--- src/rtl/pipe_ctrl.sv ---
`default_nettype none
// ============================================================================
//  Module      : pipe_ctrl
//  Description : Hazard and stall controller for the five-stage core. Drives
//                the enable/flush strobes of the PC, IF/ID and ID/EX
//                registers from load-use hazards, taken branches/jumps
//                resolved in EX, data-memory back-pressure and multi-cycle
//                multiply/divide operations held in EX. Also keeps a
//                saturating count of stall cycles for performance debug.
//
//  Optional feature (macro PIPE_CTRL_MDU_EN):
//      defined   : MDU state, down-counter and entry/exit logic present.
//      undefined : id_mdu ignored, no counter, state_o tied to 0.
//
//  Parameters:
//      MDU_LAT     EX occupancy of an MDU op in cycles (2..256).
//
//  Ports:
//      clk         in   1   core clock, rising edge
//      rst         in   1   synchronous active-high reset
//      id_valid    in   1   ID holds a real instruction
//      id_rs       in   5   ID source register rs
//      id_rt       in   5   ID source register rt
//      id_use_rs   in   1   ID instruction reads rs
//      id_use_rt   in   1   ID instruction reads rt
//      id_mdu      in   1   ID instruction is an MDU op
//      ex_load     in   1   EX instruction is a load
//      ex_rw       in   5   EX write-back register
//      ex_pcwr_en  in   1   EX resolved a taken branch/jump
//      mem_busy    in   1   data memory not ready, freeze everything
//      pc_en       out  1   PC write enable
//      ifid_en     out  1   IF/ID load enable
//      ifid_flush  out  1   IF/ID loads a bubble
//      idex_en     out  1   ID/EX load enable
//      idex_flush  out  1   ID/EX loads a bubble
//      state_o     out  2   FSM state: 0 = RUN, 1 = MDU
//      stall_cnt   out  16  saturating count of cycles with pc_en = 0
//
//  Revision    : 1.0  initial release
// ============================================================================
module pipe_ctrl #(
    parameter int MDU_LAT = 32
) (
    input  logic        clk,
    input  logic        rst,
    input  logic        id_valid,
    input  logic [4:0]  id_rs,
    input  logic [4:0]  id_rt,
    input  logic        id_use_rs,
    input  logic        id_use_rt,
    input  logic        id_mdu,
    input  logic        ex_load,
    input  logic [4:0]  ex_rw,
    input  logic        ex_pcwr_en,
    input  logic        mem_busy,
    output logic        pc_en,
    output logic        ifid_en,
    output logic        ifid_flush,
    output logic        idex_en,
    output logic        idex_flush,
    output logic [1:0]  state_o,
    output logic [15:0] stall_cnt
);

    // ------------------------------------------------------------------------
    // Constants
    // ------------------------------------------------------------------------
    localparam int               CNT_W      = $clog2(MDU_LAT);
    localparam logic [CNT_W-1:0] C_CNT_LOAD = CNT_W'(MDU_LAT - 1);
    localparam logic [15:0]      C_SAT      = 16'hFFFF;

    // ------------------------------------------------------------------------
    // Internal signals
    // ------------------------------------------------------------------------
    logic        w_load_use;
    logic        w_mdu_busy;
    logic        w_pc_en;
    logic        w_ifid_en;
    logic        w_ifid_flush;
    logic        w_idex_en;
    logic        w_idex_flush;
    logic [15:0] r_stall_cnt;

    // ------------------------------------------------------------------------
    // Load-use detection. Register $zero is never a real dependency.
    // ------------------------------------------------------------------------
    assign w_load_use = id_valid & ex_load & (ex_rw != 5'd0) &
                        ((id_use_rs & (id_rs == ex_rw)) |
                         (id_use_rt & (id_rt == ex_rw)));

`ifdef PIPE_CTRL_MDU_EN
    // ------------------------------------------------------------------------
    // MDU occupancy FSM
    // ------------------------------------------------------------------------
    typedef enum logic [1:0] {
        ST_RUN = 2'd0,
        ST_MDU = 2'd1
    } state_t;

    state_t           r_state;
    state_t           w_state_nxt;
    logic [CNT_W-1:0] r_cnt;
    logic [CNT_W-1:0] w_cnt_nxt;
    logic             w_mdu_entry;

    // EX is only blocked while the counter is still running; the cnt = 0
    // cycle of the MDU state behaves like RUN for strobe purposes.
    assign w_mdu_busy = (r_state == ST_MDU) && (r_cnt != '0);

    // An MDU op enters EX only if it actually moves out of ID this edge
    // (not frozen, not replaced by a bubble).
    assign w_mdu_entry = id_valid & id_mdu & w_idex_en & ~w_idex_flush;

    always_ff @(posedge clk) begin
        if (rst) begin
            r_state <= ST_RUN;
            r_cnt   <= '0;
        end else begin
            r_state <= w_state_nxt;
            r_cnt   <= w_cnt_nxt;
        end
    end

    always_comb begin
        w_state_nxt = r_state;
        w_cnt_nxt   = r_cnt;
        if (!mem_busy) begin
            if (w_mdu_busy) begin
                w_cnt_nxt = r_cnt - 1'b1;
            end else if (w_mdu_entry) begin
                // Covers both a fresh entry from RUN and a back-to-back reload.
                w_state_nxt = ST_MDU;
                w_cnt_nxt   = C_CNT_LOAD;
            end else begin
                w_state_nxt = ST_RUN;
            end
        end
    end

    // The state reads as RUN for the whole reset cycle, even mid-op.
    assign state_o = rst ? 2'd0 : r_state;
`else
    logic w_unused;

    assign w_mdu_busy = 1'b0;
    assign state_o    = 2'd0;
    assign w_unused   = id_mdu | (|C_CNT_LOAD);
`endif

    // ------------------------------------------------------------------------
    // Strobe generation, highest priority first
    // ------------------------------------------------------------------------
    always_comb begin
        w_pc_en      = 1'b0;
        w_ifid_en    = 1'b0;
        w_ifid_flush = 1'b0;
        w_idex_en    = 1'b0;
        w_idex_flush = 1'b0;
        if (rst || mem_busy || w_mdu_busy) begin
            // Full freeze: every register holds its contents.
            w_pc_en = 1'b0;
        end else if (ex_pcwr_en) begin
            // Redirect the PC and kill the two wrong-path instructions.
            w_pc_en      = 1'b1;
            w_ifid_en    = 1'b1;
            w_ifid_flush = 1'b1;
            w_idex_en    = 1'b1;
            w_idex_flush = 1'b1;
        end else if (w_load_use) begin
            // Hold PC and IF/ID one cycle, slip a bubble into EX.
            w_idex_en    = 1'b1;
            w_idex_flush = 1'b1;
        end else begin
            w_pc_en   = 1'b1;
            w_ifid_en = 1'b1;
            w_idex_en = 1'b1;
        end
    end

    assign pc_en      = w_pc_en;
    assign ifid_en    = w_ifid_en;
    assign ifid_flush = w_ifid_flush;
    assign idex_en    = w_idex_en;
    assign idex_flush = w_idex_flush;

    // ------------------------------------------------------------------------
    // Saturating stall-cycle counter
    // ------------------------------------------------------------------------
    always_ff @(posedge clk) begin
        if (rst) begin
            r_stall_cnt <= 16'd0;
        end else if (!w_pc_en && (r_stall_cnt != C_SAT)) begin
            r_stall_cnt <= r_stall_cnt + 16'd1;
        end
    end

    assign stall_cnt = r_stall_cnt;

endmodule
`default_nettype wire

--- config.mk ---
export PLATFORM = asap7
export DESIGN_NAME = pipe_ctrl
export DESIGN_NICKNAME = d
export VERILOG_FILES = /design/src/rtl/pipe_ctrl.sv
export SDC_FILE = /design/constraint.sdc
export NUM_CORES = 1
export LEC_CHECK = 0
export BUFFER_PORTS_ARGS = -buffer_cell BUFx3_ASAP7_75t_R
export CORE_MARGIN = 0.75
export CORE_UTILIZATION = 45
export CORNER = BC
export CTS_BUF_LIST = BUFx16f_ASAP7_75t_R
export CTS_CLUSTER_DIAMETER = 5
export DETAILED_ROUTE_END_ITERATION = 8
export PLACE_DENSITY = 0.74
export SYNTH_ARGS = -nofsm -noshare
export SYNTH_HDL_FRONTEND = slang
export SYNTH_SLANG_ARGS = --single-unit
--- constraint.sdc ---
# times in ps, capacitances in fF
create_clock -name clk -period 270 [get_ports clk]
set_clock_uncertainty 15 [all_clocks]
set_input_delay 54 -clock clk [delete_from_list [all_inputs] [get_ports clk]]
set_output_delay 54 -clock clk [all_outputs]
set_load 2 [all_outputs]
==> metrics, run 1 <==
Yosys top cell area share 0.298; CTS Buffer Depth 2; initial standard-cell utilization of the core 0.469; Leakage Power 14.7 nW; capture endpoint of the worst hold path stall_cnt[14]; PnR Total Power 0.278 mW; number of flip-flops under the largest register name 16; worst endpoint required time 201 ps; Cell Count Post-Placement 214; Synth area leader DFFHQNx1_ASAP7_75t_R; fraction of power spent switching nets 0.209; number of max-cap violations 0; Residual DRC 0; routed length on M2 127 um; register-to-register setup slack 39 ps; min setup slack post-route 16.6 ps; startpoint of the worst hold path rst; Switch Pwr 0.0582 mW; register share of total power 0.335; Final Instance Area 21.5 um2; wire length on M4 27 um; critical path peak fanout 3; Via-to-Cell Ratio 6.01; max-slew violation total from the final report 0; clock root cell BUFx16f_ASAP7_75t_R; crit path launch type input port; global route total overflow 0; M3 wire len 148 um; GRT Resource Usage Total 0.0801; nature of the critical path endpoint primary output; Worst path slowest cell AO33x2_ASAP7_75t_R; relative slew slack 0.773; Max Clk Rate 3950 MHz; synthesized cell area 15.7 um2; insertion delay to the later sink of the worst-skew pair 28 ps; worst-margin pin slew 72.6 ps; post-cts resize count 0; CTS HTree Levels 1; total wirelength of the detailed-routed design 322 um; register bit total from synthesis 16; Worst R2R Path Depth 6; Distinct cells, synth 25; main area contributors after synthesis DFFHQNx1_ASAP7_75t_R 30%, XNOR2x2_ASAP7_75t_R 10%, AND3x1_ASAP7_75t_R 7.8%, AO31x2_ASAP7_75t_R 7.4%, AO21x1_ASAP7_75t_R 6.1%; Post-DRT Antenna Nets 0; number of global-route vias before repair 1325; total via count in the routed design 1310; number of buffers added for setup after CTS 0; final setup violation count 0; floorplan die area 54.7 um2; clk sinks 16; Clock Pin Slew Worst Setup and Hold Paths 8 ps; critical path cell sequence BUFx3 > XNOR2x2 > AND4x1 > AO33x2 > AND4x1 > OA21x2 > BUFx3; total power divided by cell area 12900 mW/mm2; Clk network pwr share 0.511; worst reg2reg path endpoint stall_cnt[8]; Cell Rows 21; vertical die dimension 7.40 um; unrepaired setup endpoints after global routing no; net count of the finished layout 201; first-pass GRT wire length 536 um; Avg Synthesized Cell Area 0.120 um2; number of buffers inserted by port buffering 43; CTS buffer count 3; Combinational Power Share 0.153; total of warnings raised by yosys 1; total negative setup slack 0 ps; dpl cell area 20.5 um2; Horiz. Die Dim 7.40 um; Fillers 190; post-DP HPWL 259 um; non-filler cells, final 218; largest net degree at the start of global routing 15; largest incremental delay on the critical path 24 ps; Antenna Diode Count 0; Crit Reg-Reg Startpoint stall_cnt[4]; number of hold-repair buffers added at the cts stage 0; fin crit period 253 ps; DR WL/cell 1.48 um; Worst Setup Slack post-DPL 17.0 ps; drt pass-1 iters 2; hold path depth 2; Mapped Cells 131; sequential share of the synthesized area 0.298; Worst VDD drop 14.1 mV; crit path DAT 184 ps; violation count after the first detailed-route iteration 6; largest delay contributor family on the critical path simple AND/OR/NAND/NOR gates; fraction of layout instances using a drive strength above 1 0.443; category of the most critical setup path in -> out; TritonCTS clock tree built; layout-stage area growth over the synthesis result 37.4%; status complete, no violations; I/O pin cnt 47; Hold Vio Cnt, Final 0; buffers and inverters on the worst path 2; RePlAce Congestion 0.512; class of the worst hold path in -> reg; Final period util 0.939; total core area 33.4 um2; internal power component 0.220 mW
==> cell families (layout without fill, tap and decap cells) <==
group                     count (synthesis)  in the layout  share of synthesized area
AOI/OAI and AO/OA                        21             21                      0.178
xor gates and xnor gates                 10             10                      0.102
buffers and inverters                    28             72                     0.0912
DFF                                      16             16                      0.298
other                                     1              2                    0.00279
and+or+nand+nor                          55             55                      0.328
==> area by class of cell <==
type                            instances  area (um2)  share of cell area
Inverter                               22       0.977              0.0454
Timing Repair Buffer                   46        4.02               0.187
Tie cell                                2      0.0875             0.00407
Sequential cell                        16        4.67               0.217
Multi-Input combinational cell         86        9.52               0.442
Tap cell                               42        1.22              0.0569
Clock inverter                          1      0.0583             0.00271
Clock buffer                            3       0.962              0.0447
==> worst max-delay path by stage <==
| stage | startpoint | end | slack [ps] | depth (start not counted) |
|---|---|---|---|---|
| finish | ex_rw[0] | idex_flush | 17 | 7 |
| global route | ex_rw[0] | idex_flush | 13 | 7 |
| CTS | ex_rw[0] | idex_flush | 17 | 7 |
| detailed placement | ex_rw[0] | idex_flush | 17 | 7 |
| global placement | ex_rw[0] | idex_flush | 18 | 7 |
| floorplan | id_rt[0] | pc_en | 22 | 6 |
==> worst reg2reg max path, delay by kind of cell (launching register included) <==
family             cells  stage delay [ps]
DFF                    1               44
AOI/OAI and AO/OA      2               41
and+or+nand+nor        4              128
==> power by group through the flow <==
stage | Sequential, mW | Combinational (mW) | Clock, mW
after floorplan | 0.0949 | 0.0257 | 0
final | 0.0931 | 0.0427 | 0.142
after global placement | 0.0950 | 0.0422 | 0
after detailed placement | 0.0950 | 0.0427 | 0
after global routing | 0.0931 | 0.0445 | 0.148
after CTS | 0.0932 | 0.0428 | 0.144
==> cell usage after synthesis <==
library cell	instances
AND5x1_ASAP7_75t_R	1
AO31x2_ASAP7_75t_R	5
INVx1_ASAP7_75t_R	21
BUFx2_ASAP7_75t_R	5
OR2x2_ASAP7_75t_R	3
OR3x1_ASAP7_75t_R	6
AO21x1_ASAP7_75t_R	11
AOI21x1_ASAP7_75t_R	1
AND4x1_ASAP7_75t_R	5
AND2x2_ASAP7_75t_R	5
AND3x1_ASAP7_75t_R	14
BUFx3_ASAP7_75t_R	1
AOI211x1_ASAP7_75t_R	1
TIELOx1_ASAP7_75t_R	1
OA21x2_ASAP7_75t_R	1
OR5x1_ASAP7_75t_R	5
AND3x2_ASAP7_75t_R	1
XNOR2x2_ASAP7_75t_R	10
INVx2_ASAP7_75t_R	1
NOR2x1_ASAP7_75t_R	5
AO33x2_ASAP7_75t_R	1
OR4x1_ASAP7_75t_R	4
NAND2x1_ASAP7_75t_R	6
DFFHQNx1_ASAP7_75t_R	16
OA211x2_ASAP7_75t_R	1
==> per-layer routing <==
layer,GRT usage,vias to the layer above,part of all wire
M1,-,539,-
M4,0.0410,29,0.084
M7,0,-,0
M6,0,0,0
M2,0.164,670,0.39
M3,0.158,72,0.46
M5,0.0312,0,0.059
==> placed cells by master (no fill, tap or decap), types with 6 or more instances in the layout <==
master,count
AO21x1_ASAP7_75t_R,11
DFFHQNx1_ASAP7_75t_R,16
BUFx3_ASAP7_75t_R,46
AND3x1_ASAP7_75t_R,14
OR3x1_ASAP7_75t_R,6
NAND2x1_ASAP7_75t_R,6
INVx1_ASAP7_75t_R,21
XNOR2x2_ASAP7_75t_R,10
==> metrics by stage <==
step	hold slack [ps]	util
detailed placement	25.9	0.614
floorplan	23.4	-
CTS	19.3	0.645
global placement	25.9	0.614
global route	19.3	0.645
finish	19.6	0.645
(Power assumes the default switching activity.)
==> run 2: changes to the inputs <==
- PLACE_DENSITY: 0.74 -> 0.77
- clock period: 270 -> 220 ps (I/O delays scaled with it)
==> run 2 against run 1 <==
  * Register-to-register slack got worse by 33 ps
  * Clock power is 23% higher
  * The run now ends with negative setup slack unresolved
  * Sequential share of layout area decreased by 1.9 points
  * Worst hold slack got worse by 9.9 ps
==> metrics, run 2 (synthesized netlist as in run 1, its figures left out) <==
Post-DRT Antenna Nets 0; class of the worst hold path in -> reg; Worst path slowest cell AO33x2_ASAP7_75t_R; register share of total power 0.324; Worst VDD drop 17.4 mV; critical path peak fanout 3; DR WL/cell 1.60 um; buffers and inverters on the worst path 2; global route total overflow 0; CTS HTree Levels 1; CTS buffer count 3; Residual DRC 0; Cell Count Post-Placement 220; crit path launch type input port; RePlAce Congestion 0.533; CTS Buffer Depth 2; status complete, but fails checks; fraction of power spent switching nets 0.209; total power divided by cell area 14900 mW/mm2; top layer reached by signal wires M5; insertion delay to the later sink of the worst-skew pair 28 ps; failing checks negative setup slack; Hold Vio Cnt, Final 0; commonest non-fill, non-tap cells in the layout 40 x BUFx3_ASAP7_75t_R, 21 x INVx1_ASAP7_75t_R, 16 x DFFHQNx1_ASAP7_75t_R, 14 x AND3x1_ASAP7_75t_R; total via count in the routed design 1381; first-pass GRT wire length 591 um; number of flip-flops under the largest register name 16; Clock Pin Slew Worst Setup and Hold Paths 8 ps; worst endpoint required time 161 ps; non-filler cells, final 228; net count of the finished layout 211; Via-to-Cell Ratio 6.06; crit path DAT 172 ps; number of max-cap violations 0; initial standard-cell utilization of the core 0.469; Cell Rows 21; largest net degree at the start of global routing 15; leading cell type in the layout, fill and taps excluded BUFx3_ASAP7_75t_R; Fillers 167; M3 wire len 187 um; Max Clk Rate 4330 MHz; drt pass-1 iters 2; worst-margin pin slew 72.3 ps; Switch Pwr 0.0735 mW; Horiz. Die Dim 7.40 um; total negative setup slack -19.1 ps; clk sinks 16; Leakage Power 17.4 nW; clock root cell BUFx16f_ASAP7_75t_R; min setup slack post-route -10.9 ps; number of buffers inserted by port buffering 43; fin crit period 231 ps; max-slew violation total from the final report 0; dpl cell area 21.2 um2; vertical die dimension 7.40 um; Clk network pwr share 0.497; nature of the critical path endpoint primary output; layout-stage area growth over the synthesis result 50.7%; relative slew slack 0.774; Worst Setup Slack post-DPL -13.7 ps; Final Instance Area 23.6 um2; TritonCTS clock tree built; floorplan die area 54.7 um2; total core area 33.4 um2; unrepaired setup endpoints after global routing yes; Combinational Power Share 0.179; final setup violation count 3; fraction of layout instances using a drive strength above 1 0.478; routed length on M2 121 um; internal power component 0.279 mW; wire length on M4 27 um; violation count after the first detailed-route iteration 8; total wirelength of the detailed-routed design 364 um; post-DP HPWL 266 um; critical path cell sequence BUFx12f > XNOR2x2 > AND4x1 > AO33x2 > AND4x1 > OA21x2 > BUFx3; GRT Resource Usage Total 0.0893; register-to-register setup slack 6 ps; I/O pin cnt 47; Most common cell on crit path AND4x1_ASAP7_75t_R; Antenna Diode Count 0; number of global-route vias before repair 1394; category of the most critical setup path in -> out; largest incremental delay on the critical path 24 ps; Final period util 1.05; largest delay contributor family on the critical path simple AND/OR/NAND/NOR gates
## run 2: cell count changes in the layout (fill, tap and decap cells not counted)
cell                 change
INVx3_ASAP7_75t_R        +1
AO21x2_ASAP7_75t_R       +1
BUFx4f_ASAP7_75t_R       +4
BUFx6f_ASAP7_75t_R       +9
INVx2_ASAP7_75t_R        -1
BUFx3_ASAP7_75t_R        -6
AO21x1_ASAP7_75t_R       -1
BUFx12f_ASAP7_75t_R      +3
## run 2: power by group through the flow
stage / combinational [mW] / sequential, mW / clock, mW
2_1_floorplan: 0.0318 / 0.116 / 0
3_3_place_gp: 0.0530 / 0.117 / 0
3_5_place_dp: 0.0536 / 0.117 / 0
4_1_cts: 0.0594 / 0.114 / 0.176
5_1_grt: 0.0654 / 0.114 / 0.181
6_report: 0.0631 / 0.114 / 0.175
## run 2: through the flow
stage | utilization | power, mW | hold WS (ps)
after global placement | 0.634 | 0.170 | 28.6
after floorplan | - | 0.148 | 23.1
after global routing | 0.707 | 0.360 | 10.7
final | 0.707 | 0.353 | 9.75
after detailed placement | 0.634 | 0.170 | 28.6
after CTS | 0.691 | 0.350 | 9.83
## run 2: worst paths after layout
path,start,to,cells after the start
hold reg to reg,stall_cnt[14],stall_cnt[14],1
setup / recovery,ex_rw[0],idex_flush,7
hold / removal,rst,stall_cnt[14],2
setup reg to reg,stall_cnt[2],stall_cnt[8],6
## run 2: metal layers
layer / GRT usage / up-vias
M7: 0 / -
M6: 0 / 0
M5: 0.0464 / 0
M4: 0.0314 / 39
M3: 0.188 / 91
M2: 0.171 / 692
M1: - / 559
## run 2: area by class of cell
type                    instances  area (um2)  area share
multi-input cells              86        9.54       0.404
repair buffers                 56        6.07       0.257
flip-flops and latches         16        4.67       0.198
well taps                      42        1.22      0.0519
inverters                      22       0.991      0.0420
clock buffers                   3       0.962      0.0408
tie cells                       2      0.0875     0.00371
clock inverters                 1      0.0583     0.00247
## run 2: repair_timing
action / 4_1_cts / 5_1_grt
pin swaps: 11 / 8
setup buffers: 2 / 2
hold buffers: 0 / 0
gates resized for setup: 17 / 8
endpoints found under the setup margin: 3 / 3
==> run 3: changes to the inputs <==
- CORE_UTILIZATION: 45 -> 25
- PLACE_DENSITY: 0.77 -> unset
==> run 3 against run 2 <==
  * The flow still finishes with violations (negative setup slack)
  * Critical path depth did not move
  * Largest power group unchanged
  * Combinational power shrank 0.6%
  * Power decreased by 0.21%
==> metrics, run 3 (synthesized netlist as in run 1, its figures left out) <==
status complete, but fails checks; failing checks negative setup slack; total core area 61.7 um2; Worst path slowest cell AO33x2_ASAP7_75t_R; number of buffers inserted by port buffering 43; crit path launch type input port; CTS buffer count 3; number of max-cap violations 0; launch point of the critical path ex_rw[2]; GRT Resource Usage Total 0.0484; largest net degree at the start of global routing 15; non-filler cells, final 242; critical path cell sequence BUFx12f > XNOR2x2 > AND4x1 > AO33x2 > AND4x1 > OA21x2 > BUFx3; Final period util 1.04; largest incremental delay on the critical path 24 ps; Via-to-Cell Ratio 5.55; Combinational Power Share 0.178; Leakage Power 17.2 nW; TritonCTS clock tree built; Horiz. Die Dim 9.41 um; capture endpoint of the worst hold path stall_cnt[14]; PnR Total Power 0.352 mW; commonest non-fill, non-tap cells in the layout 39 x BUFx3_ASAP7_75t_R, 21 x INVx1_ASAP7_75t_R, 16 x DFFHQNx1_ASAP7_75t_R, 14 x AND3x1_ASAP7_75t_R; layout-stage area growth over the synthesis result 53.3%; number of flip-flops under the largest register name 16; Worst VDD drop 3.96 mV; total power divided by cell area 14700 mW/mm2; drt pass-1 iters 2; class of the worst hold path in -> reg; Crit Reg-Reg Startpoint stall_cnt[2]; Cell Rows 29; worst-margin pin slew 74.2 ps; Hold Vio Cnt, Final 0; DR WL/cell 1.37 um; final setup violation count 3; crit path DAT 170 ps; clk sinks 16; Residual DRC 0; total via count in the routed design 1343; Post-DRT Antenna Nets 0; Max Clk Rate 4370 MHz; Switch Pwr 0.0725 mW; CTS HTree Levels 1; worst endpoint required time 161 ps; net count of the finished layout 209; fraction of layout instances using a drive strength above 1 0.473; category of the most critical setup path in -> out; worst reg2reg path endpoint stall_cnt[8]; global route total overflow 0; final standard cell utilization of the core 0.389; startpoint of the worst hold path rst; Most common cell on crit path AND4x1_ASAP7_75t_R; unrepaired setup endpoints after global routing yes; first-pass GRT wire length 559 um; relative slew slack 0.768; internal power component 0.279 mW; Worst Setup Slack post-DPL -16.0 ps; RePlAce Congestion 0.527; number of global-route vias before repair 1340; CTS Buffer Depth 2; clock root cell BUFx16f_ASAP7_75t_R; post-DP HPWL 272 um; Antenna Diode Count 0; hold path depth 2; Worst R2R Path Depth 6; critical path peak fanout 3; Cell Count Post-Placement 235; violation count after the first detailed-route iteration 10; fin crit period 229 ps; insertion delay to the later sink of the worst-skew pair 28 ps; max-slew violation total from the final report 0; total wirelength of the detailed-routed design 332 um; min setup slack post-route -9.07 ps; Clk network pwr share 0.497; initial standard-cell utilization of the core 0.254; nature of the critical path endpoint primary output; I/O pin cnt 47; vertical die dimension 9.41 um; total negative setup slack -19.3 ps; fraction of power spent switching nets 0.206; floorplan die area 88.6 um2; leading cell type in the layout, fill and taps excluded BUFx3_ASAP7_75t_R; register share of total power 0.325; register-to-register setup slack 6 ps; Clock Pin Slew Worst Setup and Hold Paths 8 ps
## run 3: changes by cell type in the layout (fill, tap and decap cells not counted)
cell | before | now
BUFx4f_ASAP7_75t_R | 4 | 2
BUFx12f_ASAP7_75t_R | 3 | 4
BUFx3_ASAP7_75t_R | 40 | 39
## run 3: metrics by stage
| stage | hold slack [ps] | area, um2 |
|---|---|---|
| after floorplan | 23.1 | 15.7 |
| after global placement | 28.3 | 21.5 |
| after detailed placement | 28.3 | 21.5 |
| after CTS | 9.69 | 23.4 |
| after global routing | 10.6 | 24.0 |
| final | 9.35 | 24.0 |
## run 3: how the worst max path moves through the flow
| stage | depth (start not counted) | to |
|---|---|---|
| CTS | 7 | idex_flush |
| detailed placement | 7 | ifid_en |
| floorplan | 6 | pc_en |
| global route | 7 | idex_flush |
| finish | 7 | idex_flush |
| global placement | 7 | pc_en |
## run 3: power by group through the flow
| stage | Sequential, mW | Combinational (mW) | Clock, mW |
|---|---|---|---|
| after floorplan | 0.116 | 0.0318 | 0 |
| after global placement | 0.117 | 0.0535 | 0 |
| after detailed placement | 0.117 | 0.0536 | 0 |
| after CTS | 0.114 | 0.0586 | 0.176 |
| after global routing | 0.114 | 0.0652 | 0.179 |
| final | 0.114 | 0.0627 | 0.175 |
## run 3: cell type report
type	count	area, um2
Clock inverter	1	0.0583
Multi-Input combinational cell	86	9.54
Tie cell	2	0.0875
Inverter	22	0.991
Fill cell	311	37.7
Sequential cell	16	4.67
Clock buffer	3	0.962
Tap cell	58	1.69
Timing Repair Buffer	54	6.01
## run 3: metal layers
layer,GRT usage,wire length [um],part of all wire
M2,0.0968,130,0.39
M3,0.0964,159,0.48
M4,0.0215,27,0.081
M5,0.0205,15,0.045
M6,0,0,0
M7,0,0,0
## run 3: timing repair
| action | 4_1_cts | 5_1_grt |
|---|---|---|
| endpoints found under the setup margin | 3 | 3 |
| setup buffers | 2 | 1 |
| resized for setup | 16 | 8 |
| hold buffers | 0 | 0 |
| pin swaps | 11 | 8 |
## run 3: critical path, delay by kind of cell
kind / cells / cell delay [ps]
AO/OA/AOI/OAI: 2 / 39
XOR/XNOR: 1 / 20
buffers and inverters: 2 / 23
AND/OR/NAND/NOR: 2 / 44
